$ cat src/rtl/uart_result_tx.sv
// Sends a 16-bit ALU result as NUM_BYTES 8N1 UART bytes, low byte first.
// Define UART_RESULT_TX_PARITY_EN to append an even-parity bit to every byte.
module uart_result_tx #(
  parameter int CLKS_PER_BIT = 434,
  parameter int NUM_BYTES    = 2
) (
  input  logic        clock,
  input  logic        reset,
  input  logic        ena,
  input  logic        start,
  input  logic [15:0] data,
  output logic        tx,
  output logic        busy,
  output logic        done
);

  localparam int BAUD_W = $clog2(CLKS_PER_BIT);
  localparam logic [BAUD_W-1:0] BAUD_LAST = BAUD_W'(CLKS_PER_BIT - 1);
  localparam logic LAST_BYTE = 1'(NUM_BYTES - 1);

  localparam logic [2:0] IDLE   = 3'd0;
  localparam logic [2:0] START  = 3'd1;
  localparam logic [2:0] DATA   = 3'd2;
`ifdef UART_RESULT_TX_PARITY_EN
  localparam logic [2:0] PARITY = 3'd3;
`endif
  localparam logic [2:0] STOP   = 3'd4;

  logic [2:0]        state_q, state_d;
  logic [BAUD_W-1:0] baud_q, baud_d;
  logic [2:0]        bit_q, bit_d;
  logic              byte_q, byte_d;
  logic [15:0]       shreg_q, shreg_d;
  logic              tx_q, tx_d;
  logic              busy_q, busy_d;
  logic              done_q, done_d;
  logic              baud_end;
`ifdef UART_RESULT_TX_PARITY_EN
  logic              par_q, par_d;
`endif

  assign baud_end = (baud_q == BAUD_LAST);

  always_comb begin
    state_d = state_q;
    baud_d  = baud_q;
    bit_d   = bit_q;
    byte_d  = byte_q;
    shreg_d = shreg_q;
    tx_d    = tx_q;
    busy_d  = busy_q;
    done_d  = 1'b0;
`ifdef UART_RESULT_TX_PARITY_EN
    par_d   = par_q;
`endif
    if (ena) begin
      if (state_q != IDLE) baud_d = baud_end ? '0 : baud_q + 1'b1;
      case (state_q)
        IDLE: begin
          if (start) begin
            state_d = START;
            shreg_d = data;
            byte_d  = 1'b0;
            bit_d   = 3'd0;
            baud_d  = '0;
            tx_d    = 1'b0;
            busy_d  = 1'b1;
          end
        end
        START: begin
          if (baud_end) begin
            state_d = DATA;
            bit_d   = 3'd0;
            tx_d    = shreg_q[0];
`ifdef UART_RESULT_TX_PARITY_EN
            par_d   = ^shreg_q[7:0];
`endif
          end
        end
        DATA: begin
          // Shifting once per data bit leaves the next byte in [7:0] after bit 7.
          if (baud_end) begin
            shreg_d = {1'b0, shreg_q[15:1]};
            if (bit_q == 3'd7) begin
`ifdef UART_RESULT_TX_PARITY_EN
              state_d = PARITY;
              tx_d    = par_q;
`else
              state_d = STOP;
              tx_d    = 1'b1;
`endif
            end else begin
              bit_d = bit_q + 1'b1;
              tx_d  = shreg_q[1];
            end
          end
        end
`ifdef UART_RESULT_TX_PARITY_EN
        PARITY: begin
          if (baud_end) begin
            state_d = STOP;
            tx_d    = 1'b1;
          end
        end
`endif
        STOP: begin
          if (baud_end) begin
            if (byte_q != LAST_BYTE) begin
              byte_d  = byte_q + 1'b1;
              state_d = START;
              tx_d    = 1'b0;
            end else begin
              state_d = IDLE;
              tx_d    = 1'b1;
              busy_d  = 1'b0;
              done_d  = 1'b1;
            end
          end
        end
        default: begin
          state_d = IDLE;
          baud_d  = '0;
          tx_d    = 1'b1;
          busy_d  = 1'b0;
        end
      endcase
    end
  end

  always_ff @(posedge clock or posedge reset) begin
    if (reset) begin
      state_q <= IDLE;
      baud_q  <= '0;
      bit_q   <= 3'd0;
      byte_q  <= 1'b0;
      tx_q    <= 1'b1;
      busy_q  <= 1'b0;
      done_q  <= 1'b0;
    end else begin
      state_q <= state_d;
      baud_q  <= baud_d;
      bit_q   <= bit_d;
      byte_q  <= byte_d;
      tx_q    <= tx_d;
      busy_q  <= busy_d;
      done_q  <= done_d;
    end
  end

  // Payload registers carry no reset; they are only read once a frame is accepted.
  always_ff @(posedge clock) begin
    shreg_q <= shreg_d;
`ifdef UART_RESULT_TX_PARITY_EN
    par_q   <= par_d;
`endif
  end

  assign tx   = tx_q;
  assign busy = busy_q;
  assign done = done_q;

endmodule

$ cat config.mk
export PLATFORM = asap7
export DESIGN_NAME = uart_result_tx
export DESIGN_NICKNAME = d
export VERILOG_FILES = /design/src/rtl/uart_result_tx.sv
export SDC_FILE = /design/constraint.sdc
export NUM_CORES = 1
export LEC_CHECK = 0
export BUFFER_PORTS_ARGS = -buffer_cell BUFx2_ASAP7_75t_R
export CAP_MARGIN = 30
export CORE_MARGIN = 1
export CORE_UTILIZATION = 58
export CORNER = BC
export CTS_CLUSTER_SIZE = 40
export DETAILED_ROUTE_END_ITERATION = 12
export GPL_ROUTABILITY_DRIVEN = 0
export PLACE_DENSITY = 0.8
export SYNTH_ARGS = -nofsm -noshare
export SYNTH_HDL_FRONTEND = slang
export SYNTH_SLANG_ARGS = --single-unit
export TNS_END_PERCENT = 5
$ cat constraint.sdc
# times in ps, capacitances in fF
create_clock -name clock -period 260 [get_ports clock]
set_input_delay 52 -clock clock [delete_from_list [all_inputs] [get_ports clock]]
set_output_delay 52 -clock clock [all_outputs]
set_load 0.5 [all_outputs]
$ cat asap7_excerpts/config.mk
# Excerpt of asap7/config.mk
# The design's config.mk overrides what is set with ?=.
export DONT_USE_CELLS          = *x1p*_ASAP7* *xp*_ASAP7*
export DONT_USE_CELLS          += SDF* ICG*
export IO_PLACER_H             ?= M4
export IO_PLACER_V             ?= M5
export MIN_ROUTING_LAYER       ?= M2
export MIN_CLK_ROUTING_LAYER   ?= M4
export MAX_ROUTING_LAYER       ?= M7
$ cat asap7_excerpts/tech.lef
# Excerpt of asap7/lef/asap7_tech_1x_201209.lef
LAYER M1
  TYPE ROUTING ;
  DIRECTION VERTICAL ;
  PITCH 0.036 ;
  WIDTH 0.018 ;
END M1
LAYER M2
  TYPE ROUTING ;
  DIRECTION HORIZONTAL ;
  WIDTH 0.018 ;
  PITCH 0.045 0.036 ;
END M2
LAYER M3
  TYPE ROUTING ;
  DIRECTION VERTICAL ;
  PITCH 0.036 ;
  WIDTH 0.018 ;
END M3
LAYER M4
  TYPE ROUTING ;
  DIRECTION HORIZONTAL ;
  PITCH 0.048 ;
  WIDTH 0.024 ;
END M4
LAYER M5
  TYPE ROUTING ;
  DIRECTION VERTICAL ;
  PITCH 0.048 ;
  WIDTH 0.024 ;
END M5
LAYER M6
  TYPE ROUTING ;
  DIRECTION HORIZONTAL ;
  PITCH 0.064 ;
  WIDTH 0.032 ;
END M6
LAYER M7
  TYPE ROUTING ;
  DIRECTION VERTICAL ;
  PITCH 0.064 ;
  WIDTH 0.032 ;
  TYPE ROUTING ;
  DIRECTION VERTICAL ;
END M7
# Excerpt of asap7/lef/asap7sc7p5t_28_R_1x_220121a.lef
SITE asap7sc7p5t
  CLASS CORE ;
  SIZE 0.054 BY 0.270 ;
END asap7sc7p5t
$ cat asap7_excerpts/setRC.tcl
# Excerpt of asap7/setRC.tcl
# kohm/um and fF/um, for estimates until the routed wires are extracted.
set_layer_rc -layer M2 -resistance 4.62311E-02 -capacitance 1.84542E-01
set_layer_rc -layer M3 -resistance 3.63251E-02 -capacitance 1.53955E-01
set_layer_rc -layer M4 -resistance 2.03083E-02 -capacitance 1.89434E-01
set_layer_rc -layer M5 -resistance 1.93005E-02 -capacitance 1.71593E-01
set_layer_rc -layer M6 -resistance 1.18619E-02 -capacitance 1.76146E-01
set_layer_rc -layer M7 -resistance 1.25311E-02 -capacitance 1.47030E-01
set_wire_rc -signal -resistance 3.23151E-02 -capacitance 1.73323E-01
set_wire_rc -clock -resistance 5.13971E-02 -capacitance 1.44549E-01
$ cat asap7_excerpts/cells.lib
/* An excerpt, not the whole library; the values are those that the flow read. It holds, for a
   selection of cell families, the type with the most total area after synthesis. It also covers
   part of the worst setup path after synthesis. Delay tables are given for some arcs of that path.
   All files have the units and conditions of the first. Other cells, attributes and tables are
   omitted. */
/* asap7/lib/NLDM/asap7sc7p5t_AO_RVT_FF_nldm_211120.lib.gz */
library (asap7sc7p5t_AO_RVT_FF_nldm_211120) {
  delay_model : table_lookup;
  capacitive_load_unit (1,ff);
  leakage_power_unit : "1pW";
  time_unit : "1ps";
  voltage_unit : "1V";
  nom_temperature : 0;
  nom_voltage : 0.77;
  operating_conditions (PVT_0P77V_0C) {
    process : 1;
    temperature : 0;
    voltage : 0.77;
  }
  cell (AOI21x1_ASAP7_75t_R) {
    area : 0.11664;
    leakage_power () {
      value : 80.7926;
    }
    pin (Y) {
      direction : output;
      function : "(!A1 * !B) + (!A2 * !B)";
    }
    pin (A1) {
      direction : input;
      capacitance : 1.23979;
    }
    pin (A2) {
      direction : input;
      capacitance : 1.08977;
    }
    pin (B) {
      direction : input;
      capacitance : 1.24162;
    }
  }
}
/* asap7/lib/NLDM/asap7sc7p5t_OA_RVT_FF_nldm_211120.lib.gz */
library (asap7sc7p5t_OA_RVT_FF_nldm_211120) {
  cell (OA211x2_ASAP7_75t_R) {
    area : 0.11664;
    leakage_power () {
      value : 109.87;
    }
    pin (Y) {
      direction : output;
      function : "(A1 * B * C) + (A2 * B * C)";
    }
    pin (A1) {
      direction : input;
      capacitance : 0.541166;
    }
    pin (A2) {
      direction : input;
      capacitance : 0.570419;
    }
    pin (B) {
      direction : input;
      capacitance : 0.437017;
    }
    pin (C) {
      direction : input;
      capacitance : 0.447261;
    }
  }
}
/* asap7/lib/NLDM/asap7sc7p5t_SIMPLE_RVT_FF_nldm_211120.lib.gz */
library (asap7sc7p5t_SIMPLE_RVT_FF_nldm_250407) {
  lu_table_template (delay_template_7x7) {
    variable_1 : input_net_transition;
    variable_2 : total_output_net_capacitance;
  }
  cell (AND3x1_ASAP7_75t_R) {
    area : 0.08748;
    cell_leakage_power : 64.4823;
    leakage_power () {
      value : 64.4823;
    }
    pin (Y) {
      direction : output;
      function : "(A * B * C)";
    }
    pin (A) {
      direction : input;
      capacitance : 0.653322;
    }
    pin (B) {
      direction : input;
      capacitance : 0.612447;
    }
    pin (C) {
      direction : input;
      capacitance : 0.645417;
    }
  }
  cell (AND3x4_ASAP7_75t_R) {
    area : 0.20412;
    pin (Y) {
      direction : output;
      function : "(A * B * C)";
      timing () {
        related_pin : "B";
        timing_sense : positive_unate;
        timing_type : combinational;
        cell_fall (delay_template_7x7) {
          index_1 ("5, 10, 20, 40, 80, 160, 320");
          index_2 ("2.88, 5.76, 11.52, 23.04, 46.08, 92.16, 184.32");
          values ( \
            "18.6587, 21.1492, 25.2565, 32.5066, 46.2164, 73.2667, 127.207", \
            "20.3206, 22.814, 26.9339, 34.1943, 47.9053, 74.9622, 128.908", \
            "23.7118, 26.1985, 30.3186, 37.589, 51.3077, 78.3746, 132.322", \
            "29.7758, 32.3238, 36.4965, 43.7916, 57.5152, 84.572, 138.489", \
            "38.5583, 41.3224, 45.7147, 53.1642, 66.9632, 93.9898, 147.918", \
            "51.1877, 54.3184, 58.9912, 66.7258, 80.5844, 107.654, 161.604", \
            "69.8886, 73.3762, 78.6784, 86.8982, 101.028, 128.008, 181.852" \
          );
        }
      }
    }
    pin (A) {
      direction : input;
      capacitance : 1.08526;
    }
    pin (B) {
      direction : input;
      capacitance : 1.04071;
    }
    pin (C) {
      direction : input;
      capacitance : 1.07619;
    }
  }
  cell (NAND2x1_ASAP7_75t_R) {
    area : 0.08748;
    cell_leakage_power : 73.0228;
    leakage_power () {
      value : 73.0228;
    }
    pin (Y) {
      direction : output;
      function : "(!A) + (!B)";
    }
    pin (A) {
      direction : input;
      capacitance : 1.07898;
    }
    pin (B) {
      direction : input;
      capacitance : 1.08055;
    }
  }
  cell (XOR2x2_ASAP7_75t_R) {
    area : 0.16038;
    pin (Y) {
      direction : output;
      function : "(A * !B) + (!A * B)";
      timing () {
        related_pin : "B";
        timing_sense : non_unate;
        timing_type : combinational;
        cell_rise (delay_template_7x7) {
          index_1 ("5, 10, 20, 40, 80, 160, 320");
          index_2 ("1.44, 2.88, 5.76, 11.52, 23.04, 46.08, 92.16");
          values ( \
            "23.7563, 26.3745, 30.8549, 38.8895, 54.2573, 84.6917, 145.422", \
            "25.3921, 28.0178, 32.4869, 40.5247, 55.8974, 86.3347, 147.082", \
            "28.3523, 30.9757, 35.4471, 43.4804, 58.8523, 89.293, 150.045", \
            "32.7811, 35.3928, 39.8584, 47.8967, 63.2699, 93.7107, 154.458", \
            "39.2371, 41.8523, 46.3264, 54.3679, 69.7531, 100.177, 160.907", \
            "48.7828, 51.403, 55.8866, 63.9474, 79.327, 109.777, 170.522", \
            "63.5591, 66.2051, 70.6985, 78.7952, 94.2042, 124.651, 185.44" \
          );
        }
      }
    }
    pin (A) {
      direction : input;
      capacitance : 0.995826;
    }
    pin (B) {
      direction : input;
      capacitance : 1.08174;
    }
  }
}
/* asap7/lib/NLDM/asap7sc7p5t_SEQ_RVT_FF_nldm_220123.lib */
library (asap7sc7p5t_SEQ_RVT_FF_nldm_220123) {
  lu_table_template (delay_template_7x7) {
    variable_1 : input_net_transition;
    variable_2 : total_output_net_capacitance;
  }
  cell (DFFASRHQNx1_ASAP7_75t_R) {
    area : 0.37908;
    leakage_power () {
      value : 190.671;
    }
    pin (QN) {
      direction : output;
      function : "IQN";
      timing () {
        related_pin : "CLK";
        timing_sense : non_unate;
        timing_type : rising_edge;
        cell_fall (delay_template_7x7) {
          index_1 ("5, 10, 20, 40, 80, 160, 320");
          index_2 ("0.72, 1.44, 2.88, 5.76, 11.52, 23.04, 46.08");
          values ( \
            "36.5224, 40.4407, 46.7566, 56.3899, 71.9257, 99.6584, 153.253", \
            "38.0546, 41.9779, 48.2945, 57.9249, 73.4601, 101.169, 154.744", \
            "40.8568, 44.7739, 51.0991, 60.73, 76.2625, 103.966, 157.508", \
            "45.0069, 48.9207, 55.2367, 64.8754, 80.4174, 108.155, 161.747", \
            "50.5199, 54.4289, 60.7485, 70.3828, 85.9414, 113.695, 167.257", \
            "57.7569, 61.6462, 67.9493, 77.5765, 93.1119, 120.851, 174.49", \
            "66.8251, 70.6945, 76.9778, 86.5942, 102.135, 129.85, 183.41" \
          );
        }
      }
    }
    pin (CLK) {
      direction : input;
      capacitance : 0.503152;
    }
    pin (D) {
      direction : input;
      capacitance : 0.623429;
    }
    pin (RESETN) {
      direction : input;
      capacitance : 0.802909;
    }
    pin (SETN) {
      direction : input;
      capacitance : 1.16446;
    }
    ff (IQN,IQNN) {
      clear : "!SETN";
      clocked_on : "CLK";
      next_state : "!D";
      preset : "!RESETN";
    }
  }
}
# [Cells and area after synthesis, for the excerpt's cell types]
[synth_cell_usage] cell="DFFASRHQNx1" n=19 area_um2=7.203
[synth_cell_usage] cell="NAND2x1" n=23 area_um2=2.012
[synth_cell_usage] cell="OA211x2" n=17 area_um2=1.983
[synth_cell_usage] cell="AOI21x1" n=16 area_um2=1.866
[synth_cell_usage] cell="AND3x1" n=10 area_um2=0.875
[synth_cell_usage] cell="XOR2x2" n=3 area_um2=0.481
[synth_cell_usage] cell="AND3x4" n=1 area_um2=0.204
[synth_cell_usage] cell="types not in the excerpt (24)" n=109 area_um2=13.137
[synth_cell_usage] cell="total" n=198 area_um2=27.760

# [Slew, load and delay along the worst setup path after synthesis]
# No wires, ideal clock.
[synth_path_start] path_kind="reg-to-reg" launch_clk_at_ps=0.0
[synth_path_arcs] cell="DFFASRHQNx1" arc="CLK -> QN" edges="rise -> fall" input_transition_ps=0.0 fanout=1 output_load_fF=1.33 cell_delay_ps=38.3
[synth_path_arcs] cell="BUFx6f" arc="A -> Y" edges="fall -> fall" input_transition_ps=18.3 fanout=8 output_load_fF=6.18 cell_delay_ps=17.8
[synth_path_arcs] cell="AND3x4" arc="B -> Y" edges="fall -> fall" input_transition_ps=8.9 fanout=5 output_load_fF=2.94 cell_delay_ps=20.0
[synth_path_arcs] cell="OR5x1" arc="E -> Y" edges="fall -> fall" input_transition_ps=9.1 fanout=1 output_load_fF=0.69 cell_delay_ps=32.1
[synth_path_arcs] cell="BUFx3" arc="A -> Y" edges="fall -> fall" input_transition_ps=11.4 fanout=8 output_load_fF=5.91 cell_delay_ps=18.7
[synth_path_arcs] cell="OR4x1" arc="D -> Y" edges="fall -> fall" input_transition_ps=13.0 fanout=3 output_load_fF=2.79 cell_delay_ps=34.0
[synth_path_arcs] cell="XOR2x2" arc="B -> Y" edges="fall -> rise" input_transition_ps=20.7 fanout=1 output_load_fF=1.09 cell_delay_ps=27.9
[synth_path_arcs] cell="AND2x4" arc="B -> Y" edges="rise -> rise" input_transition_ps=8.3 fanout=1 output_load_fF=0.62 cell_delay_ps=13.1
[synth_path_end] arrival_ps=201.8 t_required_ps=245.5 setup_slack_ps=43.7

==> metrics.txt <==
status=finished, final reports clean; Cells after Synth=198; H-tree lvl count=2; pwr/cell area=29100 nW/µm²; Switching Fraction=38.9%; max-slew violation count=0; placed cell area=30.7 µm²; diodes inserted=0; Critical Path RT=285 ps; Setup Fix Bufs, Post-CTS=0; Top delay family on crit path=simple AND/OR/NAND/NOR gates; Die Y=8.92 µm; number of core rows=25; post_cts resized=0; vias in the first global route=1778; Top Layer Used=M5; Seq pwr share=39.6%; final-report hold violation count=0; first-pass GRT wire length=750 µm; combinational share of power=45.9%; CP Launch Type=register; I/O Pins=23; TritonCTS buffer count=5; routed wl M4=28 µm; WP buf/inv=1; largest net degree at the start of global routing=34; post-route ant nets=0; post-layout util=68.1%; DR WL/cell=1.55 µm; period utilization=89.2%; Hold Path Cell Cnt=2; CTS tree=built; post-synthesis register bit count=35; total clock sinks=35; Yosys Warn Count=1; Synth area leader=DFFASRHQNx1; clock skew=3.83 ps; most frequent cells in the layout=27 x BUFx2, 23 x NAND2x1, 19 x INVx1, 19 x DFFASRHQNx1, 19 x TIEHIx1; Initial Util=60.0%; setup TNS=0 ps; Total Wirelength=447 µm; Clock Latency Late Sink=38 ps; r2r worst-path depth=6; Tmin final=232 ps; Core Footprint=46.3 µm²; Max IR drop VDD=6.46 mV; Critical Path AT=257 ps; hold buffers post-CTS=0; total track usage=7.38%; post-DP HPWL=330 µm; Crit path depth=6; most common cell after layout, fill and taps aside=BUFx2; DRT M2 WL=169 µm; Max-Cap Viols=0; Vias/cell=6.49; Final nets=258; Switch Pwr=357 µW; clock group share of total power=14.5%; Worst setup EP type=register; DR pass1 iterations=2; Mean Syn Cell Area=0.140 µm²; Clock transition at path regs=26 ps; crit path kind=reg -> reg; Syn-to-layout area delta=13.6%; WHS=25.0 ps; unique cell type count in the Yosys netlist=31; port buffer count=22; max incr delay on CP=55 ps; # DRC=0; relative slew slack=65.4%; Final Cell Area=31.5 µm²; count of final setup violators=0; Area contributors post-synth=DFFASRHQNx1 26%, DFFHQNx1 17%, NAND2x1 7.2%; sequential area share after synthesis=42.8%; most frequent CP cell=AO21x1; share of cells above drive strength 1=31.0%; Slew @ Worst Pin=111 ps; Die ar.=79.5 µm²; CTS Buffer Depth=2; post-synth top area share=25.9%; die width=8.92 µm; leakage=0.0166 µW; DR WL M3=227 µm; Hold Crit Class=in -> reg; CP max FO=12; Netlist Area Pre-Place=27.8 µm²; cell-by-cell trace of the critical path=OR4x1, OR4x2, AO21x1, BUFx3, NOR2x1, AO21x1; Root Driver=BUFx2; vias=1876; RSZ-0062 raised after global routing=false; timing-limited maximum frequency=4310 MHz; Slowest-stage cell, CP=DFFASRHQNx1; Overflow after GRT=0; initial DRC count=38; Int Pwr=560 µW
## state kept, by name (all words and copies together) (netlist names)
name,flops
bit_q,3
byte_q,1
tx,1
shreg_q,16
done,1
state_q,3
baud_q,9
busy,1
## worst register-to-register path: stages (launching register included)
cell         delay, ps
DFFASRHQNx1         55
OR4x1               30
OR4x2               39
AO21x1              44
BUFx3               29
NOR2x1               9
AO21x1              12
## through the flow
stage / std cells / worst slack (ps) / total power [µW]
final: 289 / 28.0 / 918
after global placement: 281 / 36.7 / 785
after CTS: 289 / 27.9 / 920
after floorplan: 216 / 43.7 / 781
after detailed placement: 281 / 31.8 / 791
after global routing: 289 / 20.9 / 949
## Yosys cell counts (all sizes together)
library cell,instances
AND2,5
XNOR2,1
XOR2,3
NOR2,3
AND3,11
DFFASRHQN,19
OR3,9
AO33,1
OR4,4
OA21,4
TIEHI,1
OR2,4
DFFHQN,16
NAND3,1
BUF,14
AO21,12
NAND2,23
OAI21,4
AND4,4
OR5,2
AOI21,16
AOI211,3
INV,19
OA211,17
AO32,2
## final cells by class
cell class,count,area (µm²)
timing repair buffer,29,2.22
tap,50,1.46
clock inverter,1,0.0729
clock buffer,7,0.714
multi-input combinational,129,13.5
inverter,19,0.831
sequential,35,11.9
fill,279,14.8
tie,19,0.831
## path summary, 6_finish.rpt
| kind | from | slack [ps] | end |
|---|---|---|---|
| hold / removal | ena | 25 | done$_DFF_PP0_ |
| max in group asynchronous | reset | 200 | tx$_DFFE_PP1P_ |
| hold reg to reg | shreg_q[3]$_DFFE_PP_ | 36 | shreg_q[3]$_DFFE_PP_ |
| setup / recovery | baud_q[0]$_DFFE_PP0P_ | 28 | state_q[0]$_DFFE_PP0P_ |
| setup reg to reg | baud_q[0]$_DFFE_PP0P_ | 28 | state_q[0]$_DFFE_PP0P_ |
| min in group asynchronous | reset | 28 | baud_q[7]$_DFFE_PP0P_ |
## metal layers
layer | GRT usage, % | vias up
M7 | 0 | -
M6 | 0 | 0
M5 | 3.24 | 0
M4 | 2.36 | 21
M3 | 14.2 | 75
M2 | 16.3 | 1031
M1 | - | 749
## kinds of logic (layout without fill, tap and decap cells)
group / count (synthesis) / in the layout / synth area share, %
simple gates: 66 / 66 / 22.4
other cells: 1 / 19 / 0.158
compound gates: 59 / 59 / 24.1
flops: 35 / 35 / 42.8
buf+inv: 33 / 56 / 8.35
xor+xnor: 4 / 4 / 2.31
## power groups by stage
stage	Combinational [µW]	Sequential, µW	Clock, µW
after floorplan	423	357	0
after global placement	415	369	0
final	421	364	133
after global routing	441	368	140
after CTS	421	364	135
after detailed placement	420	371	0
Power figures use the tool's default switching activity.
